--- config.mk ---
export PLATFORM = asap7
export DESIGN_NAME = wb_rr_arbiter
export DESIGN_NICKNAME = d
export VERILOG_FILES = /design/src/rtl/wb_rr_arbiter.sv
export SDC_FILE = /design/constraint.sdc
export NUM_CORES = 1
export LEC_CHECK = 0
export CORE_MARGIN = 1
export CORE_UTILIZATION = 35
export CORNER = WC
export CTS_CLUSTER_DIAMETER = 15
export DETAILED_ROUTE_END_ITERATION = 16
export DONT_BUFFER_PORTS = 1
export MAX_ROUTING_LAYER = M5
export SETUP_SLACK_MARGIN = 15.0
export SYNTH_ARGS = -nofsm -noshare
export SYNTH_HDL_FRONTEND = slang
export SYNTH_SLANG_ARGS = --single-unit
--- constraint.sdc ---
# times in ps, capacitances in fF
create_clock -name clk -period 405 [get_ports clk]
set_clock_uncertainty 5 [all_clocks]
set_input_delay 60.75 -clock clk [delete_from_list [all_inputs] [get_ports clk]]
set_output_delay 60.75 -clock clk [all_outputs]
set_load 1 [all_outputs]
--- src/rtl/wb_rr_arbiter.sv ---
// Round-robin Wishbone bus arbiter. Holds the grant for the owner's whole cycle and
// raises a one-cycle bus-error pulse when the owner's strobe goes unanswered too long.
module wb_rr_arbiter #(
  parameter int NUM_MASTERS = 2,
  parameter int IDX_W       = 1,
  parameter int TO_W        = 8,
  parameter int TIMEOUT     = 255
) (
  input  logic                   clk,
  input  logic                   rst,
  input  logic [NUM_MASTERS-1:0] request,
  input  logic                   stb_g,
  input  logic                   ack_s,
  input  logic                   err_s,
  input  logic                   rty_s,
  output logic [NUM_MASTERS-1:0] grant,
  output logic [IDX_W-1:0]       grant_idx,
  output logic                   grant_valid,
  output logic                   to_err,
  output logic [1:0]             dbg_state
);

  typedef enum logic [1:0] {
    IDLE  = 2'd0,
    OWNED = 2'd1,
    TOERR = 2'd2
  } state_e;

  state_e                 state_q, state_d;
  logic [NUM_MASTERS-1:0] grant_q, grant_d;
  logic [IDX_W-1:0]       idx_q, idx_d;
  logic [IDX_W-1:0]       last_q, last_d;
  logic [TO_W-1:0]        wd_q, wd_d;

  logic [IDX_W-1:0]       win;
  logic [IDX_W-1:0]       cand;
  logic                   found;
  logic                   any_req;
  logic                   owner_req;
  logic                   unanswered;

  // Round-robin pick: first requester after the last winner, wrapping at NUM_MASTERS.
  always_comb begin
    win   = '0;
    found = 1'b0;
    cand  = last_q;
    for (int i = 0; i < NUM_MASTERS; i++) begin
      cand = (cand == IDX_W'(NUM_MASTERS - 1)) ? '0 : cand + 1'b1;
      if (!found && request[cand]) begin
        win   = cand;
        found = 1'b1;
      end
    end
  end

  assign any_req    = |request;
  assign owner_req  = request[idx_q];
  assign unanswered = stb_g && !(ack_s || err_s || rty_s);

  always_ff @(posedge clk or posedge rst) begin
    if (rst) begin
      state_q <= IDLE;
      grant_q <= '0;
      idx_q   <= '0;
      last_q  <= IDX_W'(NUM_MASTERS - 1);
      wd_q    <= '0;
    end else begin
      state_q <= state_d;
      grant_q <= grant_d;
      idx_q   <= idx_d;
      last_q  <= last_d;
      wd_q    <= wd_d;
    end
  end

  // Ownership: a master keeps the bus while its cyc (request bit) stays high; dropping
  // it releases the bus and the next requester is granted on that same edge.
  always_comb begin
    state_d = state_q;
    grant_d = grant_q;
    idx_d   = idx_q;
    last_d  = last_q;
    wd_d    = '0;
    case (state_q)
      IDLE: begin
        if (any_req) begin
          state_d      = OWNED;
          grant_d      = '0;
          grant_d[win] = 1'b1;
          idx_d        = win;
          last_d       = win;
        end
      end
      OWNED, TOERR: begin
        if (!owner_req) begin
          if (any_req) begin
            state_d      = OWNED;
            grant_d      = '0;
            grant_d[win] = 1'b1;
            idx_d        = win;
            last_d       = win;
          end else begin
            state_d = IDLE;
            grant_d = '0;
          end
        end else if (state_q == TOERR) begin
          state_d = OWNED;
        end else if (unanswered) begin
          if (wd_q == TO_W'(TIMEOUT - 1)) begin
            state_d = TOERR;
          end else if (wd_q != '1) begin
            wd_d = wd_q + 1'b1;
          end else begin
            wd_d = wd_q;
          end
        end
      end
      default: begin
        state_d = IDLE;
        grant_d = '0;
      end
    endcase
  end

  always_comb begin
    grant       = grant_q;
    grant_idx   = idx_q;
    grant_valid = |grant_q;
    to_err      = (state_q == TOERR);
    dbg_state   = state_q;
  end

endmodule

==> key figures, run 1 <==
Setup path
  • CP startpoint: wd_q[4]
  • Crit path capture type: flip-flop
  • Worst setup path endpoint: wd_q[2]
  • Worst r2r path cells: 4
  • Worst Path Required: 461 ps
  • Reg2reg end: wd_q[2]
  • CP Launch Type: flip-flop
  • Critical R2R Launch: wd_q[4]
  • CP arrival: around 430 ps
  • Slack of the worst reg-to-reg path: around 34 ps
  • Worst-path fanout max: 8
  • WS Path Type: reg -> reg

Clock network
  • CTS tree: built
  • Maximum clock path buffer count: 2
  • CTS root buf: BUFx2
  • CTS clk-pin slew, worst paths: 41 ps
  • CTS Sinks: 14
  • Number of CTS-inserted buffers: 3
  • H-tree depth: 1
  • Post CTS Setup Buffer Count: 0
  • Clock Latency Late Sink: 63 ps

Yosys
  • Synth warnings: 1
  • Synth area leaders: DFFASRHQNx1 (40%), AO21x1 (5.9%), NAND2x1 (5.9%), INVx1 (5.3%), OA211x2 (5.3%)
  • Yosys top cell area share: 0.4004
  • Cell area after synthesis: 13.25 sq um
  • Post-synthesis sequential area ratio: 0.4004
  • Mapped Cells: 104
  • Synth Area per Inst: 0.1274 sq um
  • Asr flop ratio synth: 1.000
  • Yosys cell types: 25
  • Top_reg_cell synth: DFFASRHQNx1
  • Post-synth top area cell: DFFASRHQNx1
  • Flop and latch count out of synthesis: 14

Power
  • Max VDD drop: 0.001368 V
  • Pwr/cell area: 6010 nW/um^2
  • Static Leak: ~140 nW

GRT
  • Number of global-route vias before repair: 842
  • First-pass GRT wire length: 369 microns
  • Total track usage: 0.05766
  • Largest net degree at the start of global routing: 15
  • GRT Residual Overflow: 0

Layout
  • Most frequent cells in the layout: INVx1 (16), BUFx2 (14), DFFASRHQNx1 (14), TIEHIx1 (14)
  • N_diodes: 0
  • Fin util: 0.4324
  • Commonest non-fill, non-tap cell in the layout: INVx1
  • Layout net count: 134
  • Synthesis-to-finish area growth: 18.26%
  • Layout fillers: 209
  • Share of layout cells above drive strength 1: 0.3040

Detailed routing
  • Vias/cell: 5.462
  • WL/cell: around 1.3 microns
  • Routed wire length: 226 microns
  • Via count: 923
  • DRC errors left: 0
  • Drt initial violations: 23
  • Initial DRT Pass Iterations: 2
  • ANT nets after route: 0

STA
  • Slew headroom: 0.4144
  • Total Neg Setup Slack: 0 ps
  • Post-layout min period: approximately 370 ps
  • Final worst path period share: 0.9168
  • RSZ-0062 raised after global routing: no
  • Final Hold Vio Count: 0
  • Max Freq: roughly 2.7 GHz
  • Final Max Tran Viols: 0
  • Worst-Margin Slew: 187.4 ps
  • Final setup fails: 0
  • Hold WS: 3.595 ps

Floorplan
  • Die width: 8.153 microns
  • Die ar.: 66.47 sq um
  • Initial Util: 0.3656
  • Rows: 22
  • # IOs: 15
  • Die Span Y: 8.153 microns
  • Total core area: 36.25 sq um

Placement
  • RePlAce Congestion: 0.5094
  • Hpwl dp: around 180 microns
  • PortBufs: 0

Flow run
  • Max_cap viols: 0

Outcome
  • Status: completed

Worst hold path
  • Worst hold path class: in -> async
-- synthesized netlist by cell type (all sizes together), types with 2 or more instances --
cell and count:
INV 17, DFFASRHQN 14, AND2 3, AND3 8
NAND2 9, OR3 5, OR4 2, BUF 7
AOI21 2, AO221 2, AO21 9, OR2 3
OA21 4, OA211 6, NOR2 6
-- critical path: stages (launching register included) --
cell         delay, ps
DFFASRHQNx1        115
OR4x1               66
OR5x1               76
AND3x4              50
OA211x2             56
-- power breakdown --
group          total (mW)  internal (mW)  switching [mW]
Sequential         0.0347         0.0300         0.00471
Clock              0.0229         0.0124          0.0105
Combinational      0.0366         0.0177          0.0187
-- metal layers --
metal	track usage	up-vias	wire, microns
M7	-	-	0
M6	-	0	0
M5	0.02534	0	10
M4	0.008669	8	10
M3	0.08249	35	104
M2	0.1012	505	100
M1	-	375	-
-- logic make-up (layout without fill, tap and decap cells) --
family | after synthesis | in the layout | synth area share
AND/OR/NAND/NOR | 38 | 38 | 0.2607
AO/OA/AOI/OAI | 26 | 26 | 0.2112
buffers and inverters | 24 | 32 | 0.1122
flip-flops | 14 | 14 | 0.4004
other | 1 | 14 | 0.003300
XOR/XNOR | 1 | 1 | 0.01210
-- final cells by class --
class                   instances  area, sq um  area share
clock buffers                   4       0.3937     0.02512
inverters                      17       0.7582     0.04837
multi-input cells              65        6.517      0.4158
flip-flops and latches         14        5.307      0.3386
well taps                      44        1.283     0.08186
tie cells                      14       0.6124     0.03907
repair buffers                 11       0.8019     0.05116
-- registers in the layout (all words and copies together) (netlist names) --
register / flops
grant_idx: 1
grant: 2
dbg_state: 2
last_q: 1
wd_q: 8
-- through the flow --
step	power, mW	cells	instance area [sq um]	setup WS (ps)
final	0.09419	169	15.67	33.70
after global routing	0.09932	169	15.67	30.53
after CTS	0.09524	169	15.67	35.20
after detailed placement	0.07173	163	15.13	38.06
after global placement	0.07119	163	15.13	40.26
after floorplan	0.06829	117	13.92	-4.684
-- timing repair --
action / in CTS / in global routing
hold endpoints to repair: 1 / 0
setup endpoints to repair: 0 / 0
gates resized for setup: 0 / 0
hold buffers: 2 / 0
-- how the worst min path moves through the flow --
stage	startpoint	to	slack, ps	depth (start not counted)
detailed placement	request[1]	grant_idx	69	1
CTS	rst	grant_idx	5	1
floorplan	rst	dbg_state[0]	73	1
global route	rst	wd_q[6]	5	1
finish	rst	grant_idx	4	1
global placement	request[1]	grant_idx	68	1
Power figures use the tool's default switching activity.
==> run 2: changes to the inputs <==
--- a/config.mk
+++ b/config.mk
@@ -7,2 +7,4 @@
 export LEC_CHECK = 0
+export CELL_PAD_IN_SITES_DETAIL_PLACEMENT = 1
+export CELL_PAD_IN_SITES_GLOBAL_PLACEMENT = 1
 export CORE_MARGIN = 1
@@ -14,2 +16,3 @@
 export MAX_ROUTING_LAYER = M5
+export PLACE_DENSITY_LB_ADDON = 0.1
 export SETUP_SLACK_MARGIN = 15.0
--- a/constraint.sdc
+++ b/constraint.sdc
@@ -5,2 +5,2 @@
 set_output_delay 60.75 -clock clk [all_outputs]
-set_load 1 [all_outputs]
+set_load 2 [all_outputs]
==> run 2 against run 1 <==
Effect of this change:
- total power fell by 5.5%
- combinational power rose by 5%
- core utilization rose by 0.52 points
- register-to-register slack improved by 9 ps
- critical path depth fell by 1
- count of clock-buffer cells in the layout fell by 1
- first-iteration DRC count rose by 8.7%
- flip-flop and latch count did not move
- final cell count rose by 2.4%
==> key figures, run 2 (synthesized netlist as in run 1, its figures left out) <==
Outcome
  • Status: completed

Detailed routing
  • ANT nets after route: 0
  • Vias/cell: 5.491
  • DRC errors left: 0
  • Initial DRT Pass Iterations: 2
  • WL/cell: 1.393 microns
  • Via count: 950
  • Routed wire length: between 200 and 250 microns
  • Drt initial violations: 25

Setup path
  • Slack of the worst reg-to-reg path: 42 ps
  • Crit-path cells: BUFx2, INVx1, AND2x2
  • Delay of the slowest cell on the worst path: between 100 and 150 ps
  • Crit-path leading delay family: flip-flops
  • Crit path capture type: output pin
  • Worst r2r path cells: 5
  • Reg2reg end: wd_q[6]
  • WS Path Type: reg -> out
  • CP Launch Type: flip-flop
  • Worst path bufs/invs: 2
  • Critical R2R Launch: wd_q[1]
  • Worst-path fanout max: 7
  • Worst Path Required: 339 ps
  • CP arrival: slightly above 300 ps
  • Max stage delay cell, worst path: DFFASRHQNx1

Layout
  • Biggest register: wd_q
  • Max FFs per register: 8
  • Final non-filler cell total: 173
  • Layout fillers: 256
  • Most frequent cells in the layout: BUFx2 (19), INVx1 (16), DFFASRHQNx1 (14), TIEHIx1 (14)
  • Commonest non-fill, non-tap cell in the layout: BUFx2
  • N_diodes: 0
  • Share of layout cells above drive strength 1: 0.3256
  • Layout net count: ~140
  • Synthesis-to-finish area growth: 19.69%

Floorplan
  • Die width: 8.153 microns
  • Total core area: about 36 sq um
  • Initial Util: 0.3656
  • Die Span Y: 8.153 microns
  • Die ar.: 66.47 sq um
  • Rows: 22
  • # IOs: 15

Placement
  • PortBufs: 0
  • Hpwl dp: 191.6 microns
  • Placed Cells: approximately 170
  • RePlAce Congestion: around 0.5

STA
  • Final Hold Vio Count: 0
  • Post-layout min period: 370.5 ps
  • Final worst path period share: 0.9147
  • Final setup fails: 0
  • Max Freq: 2.699 GHz
  • Slew headroom: 0.7220
  • Worst-Margin Slew: 88.97 ps
  • RSZ-0062 raised after global routing: no
  • Final Max Tran Viols: 0
  • Total Neg Setup Slack: 0 ps

GRT
  • GRT Residual Overflow: 0
  • Total track usage: 0.06202
  • First-pass GRT wire length: 410 microns
  • Largest net degree at the start of global routing: 14
  • Number of global-route vias before repair: around 940

Clock network
  • CTS tree: built
  • Post_cts resized: 0
  • CTS Sinks: 14
  • H-tree depth: 1
  • CTS root buf: BUFx2
  • Maximum clock path buffer count: 2
  • Clock Latency Late Sink: 61 ps
  • CTS clk-pin slew, worst paths: 36 ps
  • Number of CTS-inserted buffers: 3

Flow run
  • Max_cap viols: 0

Worst hold path
  • Hold depth: 2
  • Worst Min Path Start: request[0]
  • Worst hold path class: in -> reg
  • Worst-case hold path end point: grant_idx

Power
  • Static Leak: 146.9 nW
  • Max VDD drop: 0.001607 V
  • Pwr/cell area: approximately 5600 nW/um^2
## run 2: cell count changes in the layout (fill, tap and decap cells not counted), sizes merged
| cell | change |
|---|---|
| BUF | +4 |
## run 2: final cells by class
cell class	count	area [sq um]	share of cell area
Multi-Input combinational cell	65	6.517	0.4108
Sequential cell	14	5.307	0.3346
Tap cell	44	1.283	0.08088
Timing Repair Buffer	16	1.166	0.07353
Inverter	17	0.7582	0.04779
Tie cell	14	0.6124	0.03860
Clock buffer	3	0.2187	0.01379
## run 2: worst max-delay path by stage
stage | start | endpoint | slack, ps | cells past startpoint
floorplan | wd_q[6] | wd_q[4] | -5 | 5
global placement | wd_q[6] | wd_q[4] | 46 | 4
detailed placement | wd_q[1] | wd_q[6] | 46 | 5
CTS | dbg_state[1] | to_err | 20 | 3
global route | dbg_state[1] | to_err | 22 | 3
finish | dbg_state[1] | to_err | 35 | 3
## run 2: worst reg2reg max path, stage delays in order, from the launching register on
cell and delay, ps:
DFFASRHQNx1 101, OR3x1 64, OR3x1 62, OR2x2 50
NAND2x1 18, AND3x2 41
## run 2: repair_timing
item | 4_1_cts | 5_1_grt
endpoints found under the setup margin | 0 | 1
hold buffers | 3 | 0
endpoints found under the hold margin | 2 | 0
setup buffers | 0 | 2
## run 2: metrics by stage
step	utilization	setup WS (ps)	area (sq um)	hold slack, ps	power [mW]
after global placement	0.4216	45.91	15.28	38.05	0.07378
final	0.4377	34.54	15.86	5.333	0.08904
after CTS	0.4336	20.45	15.72	3.298	0.08992
after detailed placement	0.4216	45.51	15.28	37.56	0.07421
after floorplan	-	-4.684	13.92	73.29	0.07038
after global routing	0.4377	21.65	15.86	2.899	0.09305
## run 2: routing by layer
metal | routed length, microns | vias to the layer above | global-route usage
M1 | - | 384 | -
M3 | 112 | 31 | 0.08969
M5 | 7 | 0 | 0.01429
M7 | 0 | - | -
M2 | 109 | 527 | 0.1138
M6 | 0 | 0 | -
M4 | 11 | 8 | 0.01486
## run 2: power by group
group	internal (mW)	total, mW	switching, mW
sequential	0.0300	0.0348	0.00477
combinational	0.0176	0.0385	0.0208
clock	0.00597	0.0157	0.00968
total	0.0536	0.0890	0.0353
==> run 3: changes to the inputs <==
Settings changed: ABC_AREA set to 1.
==> run 3 against run 2 <==
Effect of this change:
- count of clock-buffer cells in the layout increased by 1
- critical path type is now reg -> reg
- first-iteration DRC count down 52%
- worst setup slack gained 21 ps
- flip-flop and latch count is the same
- die area is 5.0% higher
- design area rose by 5.1%
- combinational power up 18%
- highest routed layer unchanged
==> key figures, run 3 <==
Outcome
  • Status: completed

Layout
  • Synthesis-to-finish area growth: 17.83%
  • Biggest register: wd_q
  • Layout fillers: 260
  • Share of layout cells above drive strength 1: 0.2578
  • Area occupied by multi-input gates: 7.727 sq um
  • Most frequent cells in the layout: INVx1 (17), NAND2x1 (17), DFFASRHQNx1 (14), TIEHIx1 (14), NOR2x1 (12)
  • N_diodes: 0
  • Sequential Area: around 5.3 sq um
  • Max FFs per register: 8
  • Final non-filler cell total: 174
  • Fin util: 0.4247
  • Layout net count: 137
  • Finished Cell Area: 16.66 sq um

Setup path
  • Crit-path cells: INVx1, NAND2x1, NOR2x1, AOI21x1, NAND2x2, AOI21x1
  • Critical R2R Launch: wd_q[3]
  • Delay of the slowest cell on the worst path: around 120 ps
  • Crit path capture type: flip-flop
  • Slack of the worst reg-to-reg path: 56 ps
  • WS Path Type: reg -> reg
  • Reg2reg end: wd_q[4]
  • CP Launch Type: flip-flop
  • CP dominant cell by count: AOI21x1
  • Worst r2r path cells: 6
  • Worst-path fanout max: 7
  • Worst Path Required: 433 ps
  • Max stage delay cell, worst path: DFFASRHQNx1
  • CP arrival: 377 ps

Floorplan
  • Die Span Y: about 8.4 microns
  • Rows: 23
  • Total core area: 39.23 sq um
  • Initial Util: 0.3605
  • # IOs: 15
  • Die width: 8.356 microns
  • Die ar.: 69.82 sq um

Clock network
  • Number of CTS-inserted buffers: 3
  • Maximum clock path buffer count: 2
  • Post CTS Setup Buffer Count: 0
  • CTS root buf: BUFx2
  • Clock Latency Late Sink: 63 ps
  • CTS Sinks: 14
  • H-tree depth: 1
  • CTS tree: built
  • CTS clk-pin slew, worst paths: around 41 ps

Detailed routing
  • M3 WL post-DR: 116 microns
  • ANT nets after route: 0
  • M4 wire len: ~14 microns
  • Drt initial violations: 12
  • Routed wire length: 222 microns
  • Via count: approximately 840
  • Vias/cell: 4.845
  • Wire length on M2: 83 microns
  • DRC errors left: 0
  • WL/cell: 1.276 microns
  • Initial DRT Pass Iterations: 2

Placement
  • RePlAce Congestion: 0.5150
  • Placed Cells: around 170
  • Area after DPL: 16.13 sq um
  • Hpwl dp: approximately 180 microns
  • Setup WS pre-CTS: 57.41 ps
  • PortBufs: 0

Power
  • Flop pwr share: 0.349
  • Switching Fraction: 0.4305
  • Gate power share: 0.431
  • Max VDD drop: ~0.0017 V
  • Pwr/cell area: 6310 nW/um^2
  • Psw: 0.04527 mW
  • Clk network pwr share: 0.220
  • Internal power: 0.05975 mW
  • Static Leak: between 100 and 150 nW

GRT
  • Number of global-route vias before repair: approximately 900
  • GRT Residual Overflow: 0
  • Largest net degree at the start of global routing: 14
  • First-pass GRT wire length: 391 microns
  • Total track usage: 0.05867

STA
  • Post-layout min period: between 300 and 400 ps
  • Final Max Tran Viols: 0
  • Total Neg Setup Slack: 0 ps
  • Worst-Margin Slew: between 90 and 100 ps
  • Final setup fails: 0
  • Max Freq: 2.865 GHz
  • Slew headroom: 0.7068
  • Final Hold Vio Count: 0
  • Setup ws final: 55.96 ps
  • RSZ-0062 raised after global routing: no
  • Final worst path period share: 0.8618

Yosys
  • Asr flop ratio synth: 1.000
  • Yosys top cell area share: 0.3753
  • Flop and latch count out of synthesis: 14
  • Synth warnings: 1
  • Synth area leaders: DFFASRHQNx1 (38%), NAND2x1 (11%), NOR2x1 (7.4%), INVx1 (5.3%), AOI21x1 (4.9%)
  • Post-synth top area cell: DFFASRHQNx1
  • Synth Area per Inst: 0.1310 sq um
  • Mapped Cells: approximately 110
  • Top cells by instance count after synthesis: INVx1 (17), NAND2x1 (17), DFFASRHQNx1 (14), NOR2x1 (12)
  • Post-synthesis sequential area ratio: 0.3753
  • Cell area after synthesis: roughly 14 sq um
  • Top_reg_cell synth: DFFASRHQNx1
  • Yosys cell types: 20

Flow run
  • Max_cap viols: 0

Worst hold path
  • Worst hold path class: in -> async
==> run 3: cell types whose count changed after synthesis, sizes merged, moves of 4 or more <==
cell	change
AND2	+4
AND3	-8
AO21	-5
AOI21	+4
BUF	-7
INV	+5
NAND2	+12
NOR2	+8
OA211	-6
OAI21	+4
OR3	-5
==> run 3: layout make-up <==
class / instances / share of cell area
tap: 46 / 0.08049
timing repair buffer: 3 / 0.01312
multi-input combinational: 71 / 0.4637
sequential: 14 / 0.3185
tie: 14 / 0.03675
inverter: 22 / 0.06387
clock buffer: 4 / 0.02362
==> run 3: timing repair <==
action | CTS | global route
endpoints found under the setup margin | 0 | 0
hold buffers | 2 | 0
resized for setup | 0 | 0
hold endpoints to repair | 1 | 0
==> run 3: per-layer routing <==
layer | part of all wire | up-vias | global-route usage
M4 | 0.063 | 12 | 0.01694
M7 | 0 | - | -
M3 | 0.52 | 25 | 0.09752
M2 | 0.37 | 455 | 0.08811
M1 | - | 351 | -
M5 | 0.036 | 0 | 0.01588
M6 | 0 | 0 | -
==> run 3: worst max path at each step <==
stage                     slack [ps]  startpoint  cells after the start      end
final                             56     wd_q[3]                      6  wd_q[4]
after global routing              40     wd_q[3]                      6  wd_q[5]
after CTS                         54     wd_q[3]                      6  wd_q[4]
after detailed placement          57     wd_q[1]                      6  wd_q[3]
after global placement            63     wd_q[3]                      6  wd_q[3]
after floorplan                   78     wd_q[3]                      6  wd_q[3]
==> run 3: power by group through the flow <==
stage | registers (mW) | clock network, mW | logic (mW)
3_3_place_gp | 0.0376 | 0 | 0.0454
2_1_floorplan | 0.0371 | 0 | 0.0417
6_report | 0.0367 | 0.0231 | 0.0453
3_5_place_dp | 0.0377 | 0 | 0.0457
4_1_cts | 0.0369 | 0.0237 | 0.0461
5_1_grt | 0.0372 | 0.0247 | 0.0483
==> run 3: per-stage QoR <==
| stage | total power [mW] | hold slack [ps] |
|---|---|---|
| 3_5_place_dp | 0.08336 | 32.22 |
| 4_1_cts | 0.1067 | 1.979 |
| 6_report | 0.1052 | 3.226 |
| 2_1_floorplan | 0.07881 | 73.29 |
| 3_3_place_gp | 0.08300 | 32.66 |
| 5_1_grt | 0.1102 | 3.273 |
==> run 3: logic make-up (layout without fill, tap and decap cells) <==
kind of cell | count (synthesis) | after routing | share of synthesized area
compound gates | 17 | 17 | 0.1299
xor+xnor | 4 | 4 | 0.04536
buf+inv | 22 | 29 | 0.07526
flops | 14 | 14 | 0.3753
other cells | 1 | 14 | 0.003093
simple gates | 50 | 50 | 0.3711
==> run 3: worst max-delay path, delay by kind of cell (launching register included) <==
kind                   cells  cell delay [ps]
flip-flops                 1              117
AND/OR/NAND/NOR            3              102
AO/OA/AOI/OAI              2               67
buffers and inverters      1               26
